<file path="src/rtl/sdrd_read_sequencer.sv">
// Read sequencer for the 93xx serial-security PAL window.
// Issues a clear strobe, then N read strobes, shifting SDRD into rsp_data.
module sdrd_read_sequencer #(
    parameter int          NBITS = 8,
    parameter int          SETUP = 2,
    parameter logic [1:0]  WIN   = 2'b01,
    localparam int         LW    = $clog2(NBITS + 1)
) (
    input  logic             clk,
    input  logic             rst_n,
    input  logic             req_valid,
    output logic             req_ready,
    input  logic [3:0]       req_nib,
    input  logic [LW-1:0]    req_len,
    input  logic             abort,
    output logic             rsp_valid,
    input  logic             rsp_ready,
    output logic [NBITS-1:0] rsp_data,
    output logic             rsp_aborted,
    output logic [1:0]       ba_hi,
    output logic [3:0]       ba_nib,
    output logic             br_w,
    output logic             sser_n,
    output logic             pal_clk,
    input  logic             sdrd
);

    typedef enum logic [2:0] {
        IDLE, CLR_SET, CLR_STB, RD_SET, RD_STB, RD_SMP, DONE
    } state_t;

    localparam logic [3:0]    SET_LD = 4'(SETUP - 1);
    localparam logic [LW-1:0] LEN_MX = LW'(NBITS);

    state_t             state_q, state_d;
    logic [3:0]         cnt_q, cnt_d;
    logic [LW-1:0]      rem_q, rem_d;
    logic [3:0]         nib_q, nib_d;
    logic [NBITS-1:0]   data_q, data_d;
    logic               abrt_q, abrt_d;
    logic               take_abort;

    always_ff @(posedge clk or negedge rst_n) begin
        if (!rst_n) begin
            state_q <= IDLE;
            cnt_q   <= '0;
            rem_q   <= '0;
            nib_q   <= '0;
            data_q  <= '0;
            abrt_q  <= 1'b0;
        end else begin
            state_q <= state_d;
            cnt_q   <= cnt_d;
            rem_q   <= rem_d;
            nib_q   <= nib_d;
            data_q  <= data_d;
            abrt_q  <= abrt_d;
        end
    end

    // Once an abort is latched, further abort pulses are ignored so the
    // recovery clear phase always runs to completion.
    assign take_abort = abort & ~abrt_q;

    always_comb begin
        state_d   = state_q;
        cnt_d     = cnt_q;
        rem_d     = rem_q;
        nib_d     = nib_q;
        data_d    = data_q;
        abrt_d    = abrt_q;
        req_ready = 1'b0;
        rsp_valid = 1'b0;
        ba_hi     = 2'b00;
        ba_nib    = 4'h0;
        br_w      = 1'b1;
        sser_n    = 1'b1;
        pal_clk   = 1'b0;
        unique case (state_q)
            IDLE: begin
                req_ready = 1'b1;
                if (req_valid) begin
                    nib_d   = req_nib;
                    rem_d   = (req_len > LEN_MX) ? LEN_MX : req_len;
                    data_d  = '0;
                    abrt_d  = 1'b0;
                    cnt_d   = SET_LD;
                    state_d = CLR_SET;
                end
            end
            CLR_SET: begin
                ba_hi  = WIN;
                br_w   = 1'b0;
                sser_n = 1'b0;
                if (take_abort) begin
                    abrt_d = 1'b1;
                    cnt_d  = SET_LD;
                end else if (cnt_q == 4'd0) begin
                    state_d = CLR_STB;
                end else begin
                    cnt_d = cnt_q - 4'd1;
                end
            end
            CLR_STB: begin
                ba_hi   = WIN;
                br_w    = 1'b0;
                sser_n  = 1'b0;
                pal_clk = 1'b1;
                cnt_d   = SET_LD;
                if (take_abort) begin
                    abrt_d  = 1'b1;
                    state_d = CLR_SET;
                end else if (abrt_q || rem_q == '0) begin
                    state_d = DONE;
                end else begin
                    state_d = RD_SET;
                end
            end
            RD_SET: begin
                ba_hi  = WIN;
                ba_nib = nib_q;
                sser_n = 1'b0;
                if (take_abort) begin
                    abrt_d  = 1'b1;
                    cnt_d   = SET_LD;
                    state_d = CLR_SET;
                end else if (cnt_q == 4'd0) begin
                    state_d = RD_STB;
                end else begin
                    cnt_d = cnt_q - 4'd1;
                end
            end
            RD_STB: begin
                ba_hi   = WIN;
                ba_nib  = nib_q;
                sser_n  = 1'b0;
                pal_clk = 1'b1;
                cnt_d   = SET_LD;
                state_d = RD_SMP;
                if (take_abort) begin
                    abrt_d = 1'b1;
                end
            end
            RD_SMP: begin
                ba_hi  = WIN;
                ba_nib = nib_q;
                sser_n = 1'b0;
                if (take_abort) begin
                    abrt_d  = 1'b1;
                    cnt_d   = SET_LD;
                    state_d = CLR_SET;
                end else if (cnt_q == 4'd0) begin
                    data_d = {data_q[NBITS-2:0], sdrd};
                    rem_d  = rem_q - LW'(1);
                    cnt_d  = SET_LD;
                    if (abrt_q) begin
                        state_d = CLR_SET;
                    end else if (rem_q == LW'(1)) begin
                        state_d = DONE;
                    end else begin
                        state_d = RD_SET;
                    end
                end else begin
                    cnt_d = cnt_q - 4'd1;
                end
            end
            DONE: begin
                rsp_valid = 1'b1;
                if (rsp_ready) begin
                    state_d = IDLE;
                end
            end
            default: state_d = IDLE;
        endcase
    end

    assign rsp_data    = data_q;
    assign rsp_aborted = abrt_q;

endmodule
</file>
<file path="config.mk">
export PLATFORM = ihp-sg13g2
export DESIGN_NAME = sdrd_read_sequencer
export DESIGN_NICKNAME = d
export VERILOG_FILES = /design/src/rtl/sdrd_read_sequencer.sv
export SDC_FILE = /design/constraint.sdc
export NUM_CORES = 1
export LEC_CHECK = 0
export BUFFER_PORTS_ARGS = -buffer_cell sg13g2_buf_1
export CORE_ASPECT_RATIO = 1.4
export CORE_MARGIN = 30
export CORE_UTILIZATION = 28
export CTS_CLUSTER_DIAMETER = 100
export CTS_CLUSTER_SIZE = 6
export DETAILED_ROUTE_END_ITERATION = 8
export SLEW_MARGIN = 20
export SYNTH_ARGS = -nofsm -noshare
export SYNTH_HDL_FRONTEND = slang
export SYNTH_SLANG_ARGS = --single-unit
</file>
<file path="constraint.sdc">
create_clock -name clk -period 1.6 [get_ports clk]
set_clock_uncertainty 0.05 [all_clocks]
set_input_delay 0.48 -clock clk [delete_from_list [all_inputs] [get_ports clk]]
set_output_delay 0.48 -clock clk [all_outputs]
set_load 0.01 [all_outputs]
</file>
==> reports/results.ini, run 1 <==
[status]
status = finished clean

[synthesis]
syn_nets = 179
ys.flop_type = dfrbpq_1
ys_types = 28
syn_area_per_cell_um2 = 15.28
synth_simple_gate_area_share_pct = 26.12
synth_comb_area_leader = simple AND/OR/NAND/NOR gates
yosysWarnings = 1
syn_area_um2 = 2522
synth-xor-area-share_pct = 1.151
synthMuxAreaShare_pct = 3.597
ys_seq_elements = 24
synthCells = 165
synth-compound-area-share_pct = 17.62
yosysSeqAreaShare_pct = 46.62

[final_layout]
diodes = 0
drive_gt1_share_pct = 4.286
area_growth_pct = 14.24
final_nets = 226

[cts]
cts_buffers = 5
cts_tree = built
cts_root_buf = buf_4
clkTransAtPathRegs_ns = 0.04
cts.sinks = 24
cts_buffer_depth = 2
clk_latency_ns = 0.19
cts_max_level = 2
postCtsSetupRepairBufs = 0

[sta]
hold_violations = 0
setup_viol = 0
max_freq_mhz = 653.0
period_share_pct = 95.71
fin_tns_setup_ns = 0
report.final.slew_viol_count = 0
fin_crit_ns = 1.531
maxSlewHeadroom_pct = 91.73
rsz0062_at_grt = no
tightest_slew_ns = 0.2072
drv_fanout = 0

[routing]
drt-total-wl_um = 5620
drt_first_pass_iters = 4
vias = 1301
antenna_left = 0
drc = 0
post_drt_wl_per_cell_um = 26.76
viasPerCell = 6.195
drt_iter0_drc = 91

[min_path]
hold_path_class = reg2reg

[worst_setup_path]
crit_slowest_cell = dfrbpq_1
crit_family = simple AND/OR/NAND/NOR gates
start_kind = register
r2r_slack_ns = 0.39
max_stage_delay_ns = 0.27
arrival_ns = 1.00
crit_path_end_kind = output port
timing_worst_setup_path_type = reg2out
required_ns = 1.07
path_cells = nor2b_2, a21o_1, and2_1, buf_1
critPathMaxFanout = 7
crit_buf_inv = 1

[die]
dieWidth_um = 140.2
taps = 0
num_io_pins = 34
core_area_um2 = 8735
rows = 29
die_area_um2 = 24160
die_h_um = 172.3
start_util_pct = 28.87

[pwr]
vdd_drop_max_mv = 4.897
finalPower_mw = 2.283
p_leak_nw = 371.9
powerDensity_nw_per_um2 = 792.4

[global_routing]
grtUsageTotal_pct = 3.231
grt_pass1_vias = 1273
grt_overflow = 0
grt_pass1_wl_um = 8460
grt_max_degree = 9
antenna_found_initial = 0

[placement]
io_buffers = 32
dp_hpwl_um = 4579
gp_congestion = 0.4823

[flow_run]
max_cap_violations = 0

## routing by layer
metal | wire, um | vias to the layer above | global-route usage, %
Metal2 | 3407 | 591 | 9.154
Metal3 | 2126 | 17 | 4.386
Metal4 | 86 | 0 | 0
Metal1 | - | 693 | -
Metal5 | 0 | - | 0
## report_power, final
| part | internal [mW] | switching (mW) |
|---|---|---|
| clock network | 0.115 | 0.128 |
| logic | 0.376 | 0.495 |
| registers | 1.05 | 0.121 |
| total | 1.54 | 0.744 |
## cells in the mapped netlist (3+ instances only)
cell type	number	area, um^2
inv_1	6	32.66
nor2b_1	6	54.43
or2_1	3	27.22
nand4_1	3	32.66
a22oi_1	3	32.55
a21o_1	5	63.50
nor2_1	8	58.06
mux2_1	5	90.72
nor4_1	4	43.55
a221oi_1	4	58.06
buf_1	7	50.80
dfrbpq_1	24	1176
nand2b_1	4	36.29
and2_1	8	72.58
nand3_1	14	127.0
o21ai_1	20	181.4
nand2_1	17	123.4
a21oi_1	12	108.9
## worst min-delay path, stage by stage, from the launching register on
cell and delay (ns):
dfrbpq_1 0.18, nand3_1 0.04, o21ai_1 0.04
## layout make-up
cell class | instances | area, um^2
repair buffers | 50 | 362.9
flip-flops and latches | 24 | 1176
multi-input cells | 124 | 1230
clock buffers | 5 | 72.58
tie cells | 1 | 7.258
inverters | 6 | 32.66
fillers | 602 | 5853
## kinds of logic after synthesis
kind of cell,Yosys count
compound gates,44
xor+xnor,2
buf+inv,16
flops,24
mux,5
other cells,1
simple gates,73
## state kept, by name, summed over array words and instances (netlist names)
| name | flops |
|---|---|
| rsp_aborted | 1 |
| nib_q | 4 |
| cnt_q | 4 |
| rsp_data | 8 |
| rem_q | 4 |
| state_q | 3 |
## what timing repair did
item | CTS | global route
gates resized for setup | 0 | 2
setup endpoints to repair | 0 | 4
hold buffers | 0 | 0
## placed cells by master (no fill, tap or decap), types with 2 or more instances in the layout
cell | Yosys | layout
a21o_1 | 5 | 5
a21oi_1 | 12 | 12
a221oi_1 | 4 | 4
a22oi_1 | 3 | 3
and2_1 | 8 | 8
buf_1 | 7 | 50
buf_4 | 1 | 5
dfrbpq_1 | 24 | 24
inv_1 | 6 | 6
mux2_1 | 5 | 5
nand2_1 | 17 | 17
nand2b_1 | 4 | 4
nand3_1 | 14 | 14
nand4_1 | 3 | 3
nor2_1 | 8 | 8
nor2b_1 | 6 | 4
nor2b_2 | 0 | 2
nor3_1 | 2 | 2
nor4_1 | 4 | 4
o21ai_1 | 20 | 20
or2_1 | 3 | 3
## through the flow
| stage | cell area, um^2 | hold slack (ns) | worst slack (ns) | std cells | utilization [%] |
|---|---|---|---|---|---|
| 2_1_floorplan | 2522 | 0.2327 | 0.2920 | 165 | - |
| 3_3_place_gp | 2801 | 0.2288 | 0.2311 | 205 | 32.07 |
| 3_5_place_dp | 2801 | 0.2294 | 0.1853 | 205 | 32.07 |
| 4_1_cts | 2874 | 0.2420 | 0.01887 | 210 | 32.90 |
| 5_1_grt | 2881 | 0.2605 | 0.001713 | 210 | 32.99 |
| 6_report | 2881 | 0.2391 | 0.06867 | 210 | 32.99 |
## worst paths after layout
kind                                   from     endpoint  depth (start not counted)
worst max-delay path             state_q[1]    ba_nib[0]                          4
worst min-delay path            rsp_data[7]  rsp_data[7]                          2
worst max register to register     cnt_q[0]     cnt_q[2]                          5
worst min register to register  rsp_data[7]  rsp_data[7]                          2
max in group asynchronous             rst_n  rsp_data[2]                          2
min in group asynchronous             rst_n   state_q[2]                          1
No activity file was read; power rests on OpenSTA's default activity.
==> run 2, diff against run 1 <==
Settings changed: CORE_ASPECT_RATIO 1.4 to unset.
==> reports/results.ini, run 2 (synthesis gave the netlist of run 1 again) <==
[status]
status = finished clean

[routing]
viasPerCell = 6.117
drt_iter0_drc = 69
drt_first_pass_iters = 4
antenna_left = 0
vias = 1309
drc = 0
post_drt_wl_per_cell_um = 26.68
drt-total-wl_um = 5709

[worst_setup_path]
crit_slowest_cell = dfrbpq_1
reg2reg_from = state_q[0]
crit_path_end_kind = output port
timing_worst_setup_path_type = reg2out
required_ns = 1.07
start_kind = register
startpoint = state_q[1]
critPathMaxFanout = 6
path_cells = nor2b_1, a21o_1, and2_1, buf_1
arrival_ns = 0.97
max_stage_delay_ns = 0.26

[global_routing]
grt_pass1_wl_um = 8604
grt_max_degree = 9
antenna_found_initial = 0
grtUsageTotal_pct = 3.274
grt_pass1_vias = 1330
grt_overflow = 0

[sta]
tightest_slew_ns = 0.2383
max_freq_mhz = 668.7
rsz0062_at_grt = no
period_share_pct = 93.46
drv_fanout = 0
setup_viol = 0
report.final.slew_viol_count = 0
fin_crit_ns = 1.495
hold_violations = 0
fin_tns_setup_ns = 0
maxSlewHeadroom_pct = 90.49

[die]
die_h_um = 154.9
die_area_um2 = 24000
taps = 0
dieWidth_um = 154.9
core_area_um2 = 8936
start_util_pct = 28.22
num_io_pins = 34
rows = 25

[placement]
gp_congestion = 0.5234
io_buffers = 32
dp.cells = 209
dp_hpwl_um = 4636

[pwr]
powerDensity_nw_per_um2 = 783.9
power_frac_comb_pct = 39.0
p_seq_share_pct = 50.7
finalPower_mw = 2.276
vdd_drop_max_mv = 4.485
clkPwrFrac_pct = 10.4
internal_power_mw = 1.547
p_switching_mw = 0.7284
p_leak_nw = 382.9
swShare_pct = 32.01

[final_layout]
layout_common_cells = buf_1, dfrbpq_1, o21ai_1
final_common_cell = buf_1
final_nets = 230
area_growth_pct = 15.11
final_cell_count_no_fill = 214
diodes = 0
drive_gt1_share_pct = 3.271
largest_reg_flops = 8

[cts]
cts_buffers = 5
cts_tree = built
cts.sinks = 24
ctsHoldBuffers = 0
cts_buffer_depth = 2
clkTransAtPathRegs_ns = 0.04
postCtsSetupRepairBufs = 0
cts_max_level = 2
cts_root_buf = buf_4
clk_latency_ns = 0.19
cts_resized = 0

[flow_run]
max_cap_violations = 0

[min_path]
hold_path_class = reg2reg
hp-start = rsp_data[7]

## run 2: cell types whose count changed in the layout (fill, tap and decap cells not counted), sizes merged
| cell | previous run | this run |
|---|---|---|
| buf | 55 | 59 |
## run 2: area by class of cell
class | instances | area, um^2
Fill cell | 622 | 6033
Timing Repair Buffer | 54 | 391.9
Tie cell | 1 | 7.258
Inverter | 6 | 32.66
Clock buffer | 5 | 72.58
Multi-Input combinational cell | 124 | 1223
Sequential cell | 24 | 1176
## run 2: metrics by stage
step	worst slack [ns]	area, um^2	utilization, %	hold WS [ns]
detailed placement	0.1401	2830	31.68	0.2381
global placement	0.1486	2830	31.68	0.2336
CTS	0.07590	2903	32.49	0.2495
finish	0.1046	2903	32.49	0.2422
floorplan	0.2920	2522	-	0.2327
global route	0.01191	2903	32.49	0.2597
## run 2: critical path: cells and delay by family, from the launching register on
kind	cells	cell delay [ns]
AND/OR/NAND/NOR	2	0.26
AO/OA/AOI/OAI	1	0.17
flip-flops	1	0.26
buffers and inverters	1	0.09
## run 2: path summary, 6_finish.rpt
path	slack (ns)	to	depth (start not counted)
worst max-delay path	0.10	ba_nib[1]	4
worst min-delay path	0.24	rsp_data[7]	2
worst max register to register	0.29	rem_q[1]	6
worst min register to register	0.24	rsp_data[7]	2
max in group asynchronous	0.68	rem_q[2]	2
min in group asynchronous	0.51	rsp_data[3]	1
## run 2: power groups by stage
stage / clock network [mW] / registers, mW / logic (mW)
after floorplan: 0 / 1.14 / 0.624
after global placement: 0 / 1.16 / 0.893
after detailed placement: 0 / 1.16 / 0.901
after CTS: 0.246 / 1.15 / 0.909
after global routing: 0.264 / 1.17 / 0.997
final: 0.236 / 1.15 / 0.887
## run 2: layer usage
metal / track usage, % / wire [um] / up-vias
Metal5: 0 / 0 / -
Metal4: 0.05705 / 155 / 0
Metal3: 5.550 / 2639 / 26
Metal2: 7.701 / 2914 / 579
Metal1: - / - / 704
==> run 3, diff against run 2 <==
Settings changed: CORE_MARGIN 30 to 20, RECOVER_POWER set to 100.
==> reports/results.ini, run 3 (synthesis gave the netlist of run 1 again) <==
[status]
status = finished clean

[flow_run]
max_cap_violations = 0

[routing]
drc = 0
vias = 1289
drt_first_pass_iters = 4
antenna_left = 0
viasPerCell = 5.968
drt-total-wl_um = 5210
post_drt_wl_per_cell_um = 24.12
drt_iter0_drc = 61

[cts]
cts_tree = built
cts_root_buf = buf_4
cts.sinks = 24
cts_buffer_depth = 2
cts_buffers = 5
clk_latency_ns = 0.19
cts_max_level = 2
clkTransAtPathRegs_ns = 0.05

[global_routing]
antenna_found_initial = 0
grtUsagemetal4_pct = 0
grt_overflow = 0
grt_pass1_vias = 1346
grtUsageTotal_pct = 4.075
metal2_usage_pct = 9.170
grt_pass1_wl_um = 8143
metal3_usage_pct = 7.320
busiest_layer = Metal2
grt_max_degree = 9

[die]
dieWidth_um = 134.9
taps = 0
die_h_um = 134.9
rows = 24
die_area_um2 = 18200
num_io_pins = 34
start_util_pct = 29.40
core_area_um2 = 8578

[placement]
place_ws_ns = 0.1700
gp_congestion = 0.4890
dp_hpwl_um = 4183
io_buffers = 32

[worst_setup_path]
r2r_slack_ns = 0.26
critPathMaxFanout = 7
start_kind = register
timing_worst_setup_path_type = reg2out
required_ns = 1.07
crit_path_end_kind = output port
arrival_ns = 0.98

[pwr]
powerDensity_nw_per_um2 = 783.7
vdd_drop_max_mv = 6.903
p_leak_nw = 359.5

[sta]
period_share_pct = 94.10
hold_slack_ns = 0.2483
report.final.slew_viol_count = 0
max_freq_mhz = 664.2
fin_tns_setup_ns = 0
maxSlewHeadroom_pct = 87.53
hold_violations = 0
fin_crit_ns = 1.506
tightest_slew_ns = 0.3128
rsz0062_at_grt = no
layout_setup_ws_ns = 0.09438
setup_viol = 0
drv_fanout = 0

[final_layout]
final_nets = 232
fillCellCount = 591
largest_reg_flops = 8
diodes = 0
seqCellArea_um2 = 1176
final_common_cell = buf_1
drive_gt1_share_pct = 4.167
layout_common_cells = buf_1, dfrbpq_1, o21ai_1
area_growth_pct = 15.61
multi_input_area_um2 = 1221

[min_path]
hold_path_class = reg2reg

[run 3: layer usage]
layer | part of all wire, % | up-vias | wire length, um
Metal1 | - | 708 | -
Metal2 | 50 | 577 | 2614
Metal3 | 50 | 4 | 2587
Metal4 | 0.13 | 0 | 7
Metal5 | 0 | - | 0
[run 3: repair_timing]
item                                   4_1_cts  5_1_grt
setup endpoints to repair                    0        7
gates resized for setup                      0        3
hold buffers                                 0        0
endpoints found under the hold margin        0        0
setup buffers                                0        4
[run 3: area by class of cell]
class	instances	area share, %
multi-input combinational	124	41.88
sequential	24	40.32
timing repair buffer	56	13.94
clock buffer	5	2.489
inverter	6	1.120
tie	1	0.2489
[run 3: critical path: stages (launching register included)]
cell,delay [ns]
dfrbpq_1,0.27
nor2b_1,0.19
a21o_2,0.13
and2_1,0.10
buf_1,0.09
[run 3: stage by stage]
stage	utilization, %	total power, mW	cell area (um^2)	std cells
6_report	33.99	2.285	2916	216
2_1_floorplan	-	1.762	2522	165
3_5_place_dp	32.83	2.044	2816	207
4_1_cts	33.67	2.287	2889	212
3_3_place_gp	32.83	2.038	2816	207
5_1_grt	33.99	2.447	2916	216
[run 3: power breakdown]
part	total (mW)	internal, mW	switching, mW
clock	0.239	0.115	0.123
combinational	0.888	0.394	0.494
sequential	1.16	1.05	0.111
total	2.29	1.56	0.729
[run 3: worst paths after layout]
| check | end | depth (start not counted) | start |
|---|---|---|---|
| setup / recovery | ba_nib[2] | 4 | state_q[2] |
| hold / removal | rsp_data[4] | 2 | rsp_data[4] |
| setup reg to reg | cnt_q[2] | 5 | cnt_q[0] |
| hold reg to reg | rsp_data[4] | 2 | rsp_data[4] |
| max in group asynchronous | cnt_q[2] | 2 | rst_n |
| min in group asynchronous | rem_q[3] | 1 | rst_n |
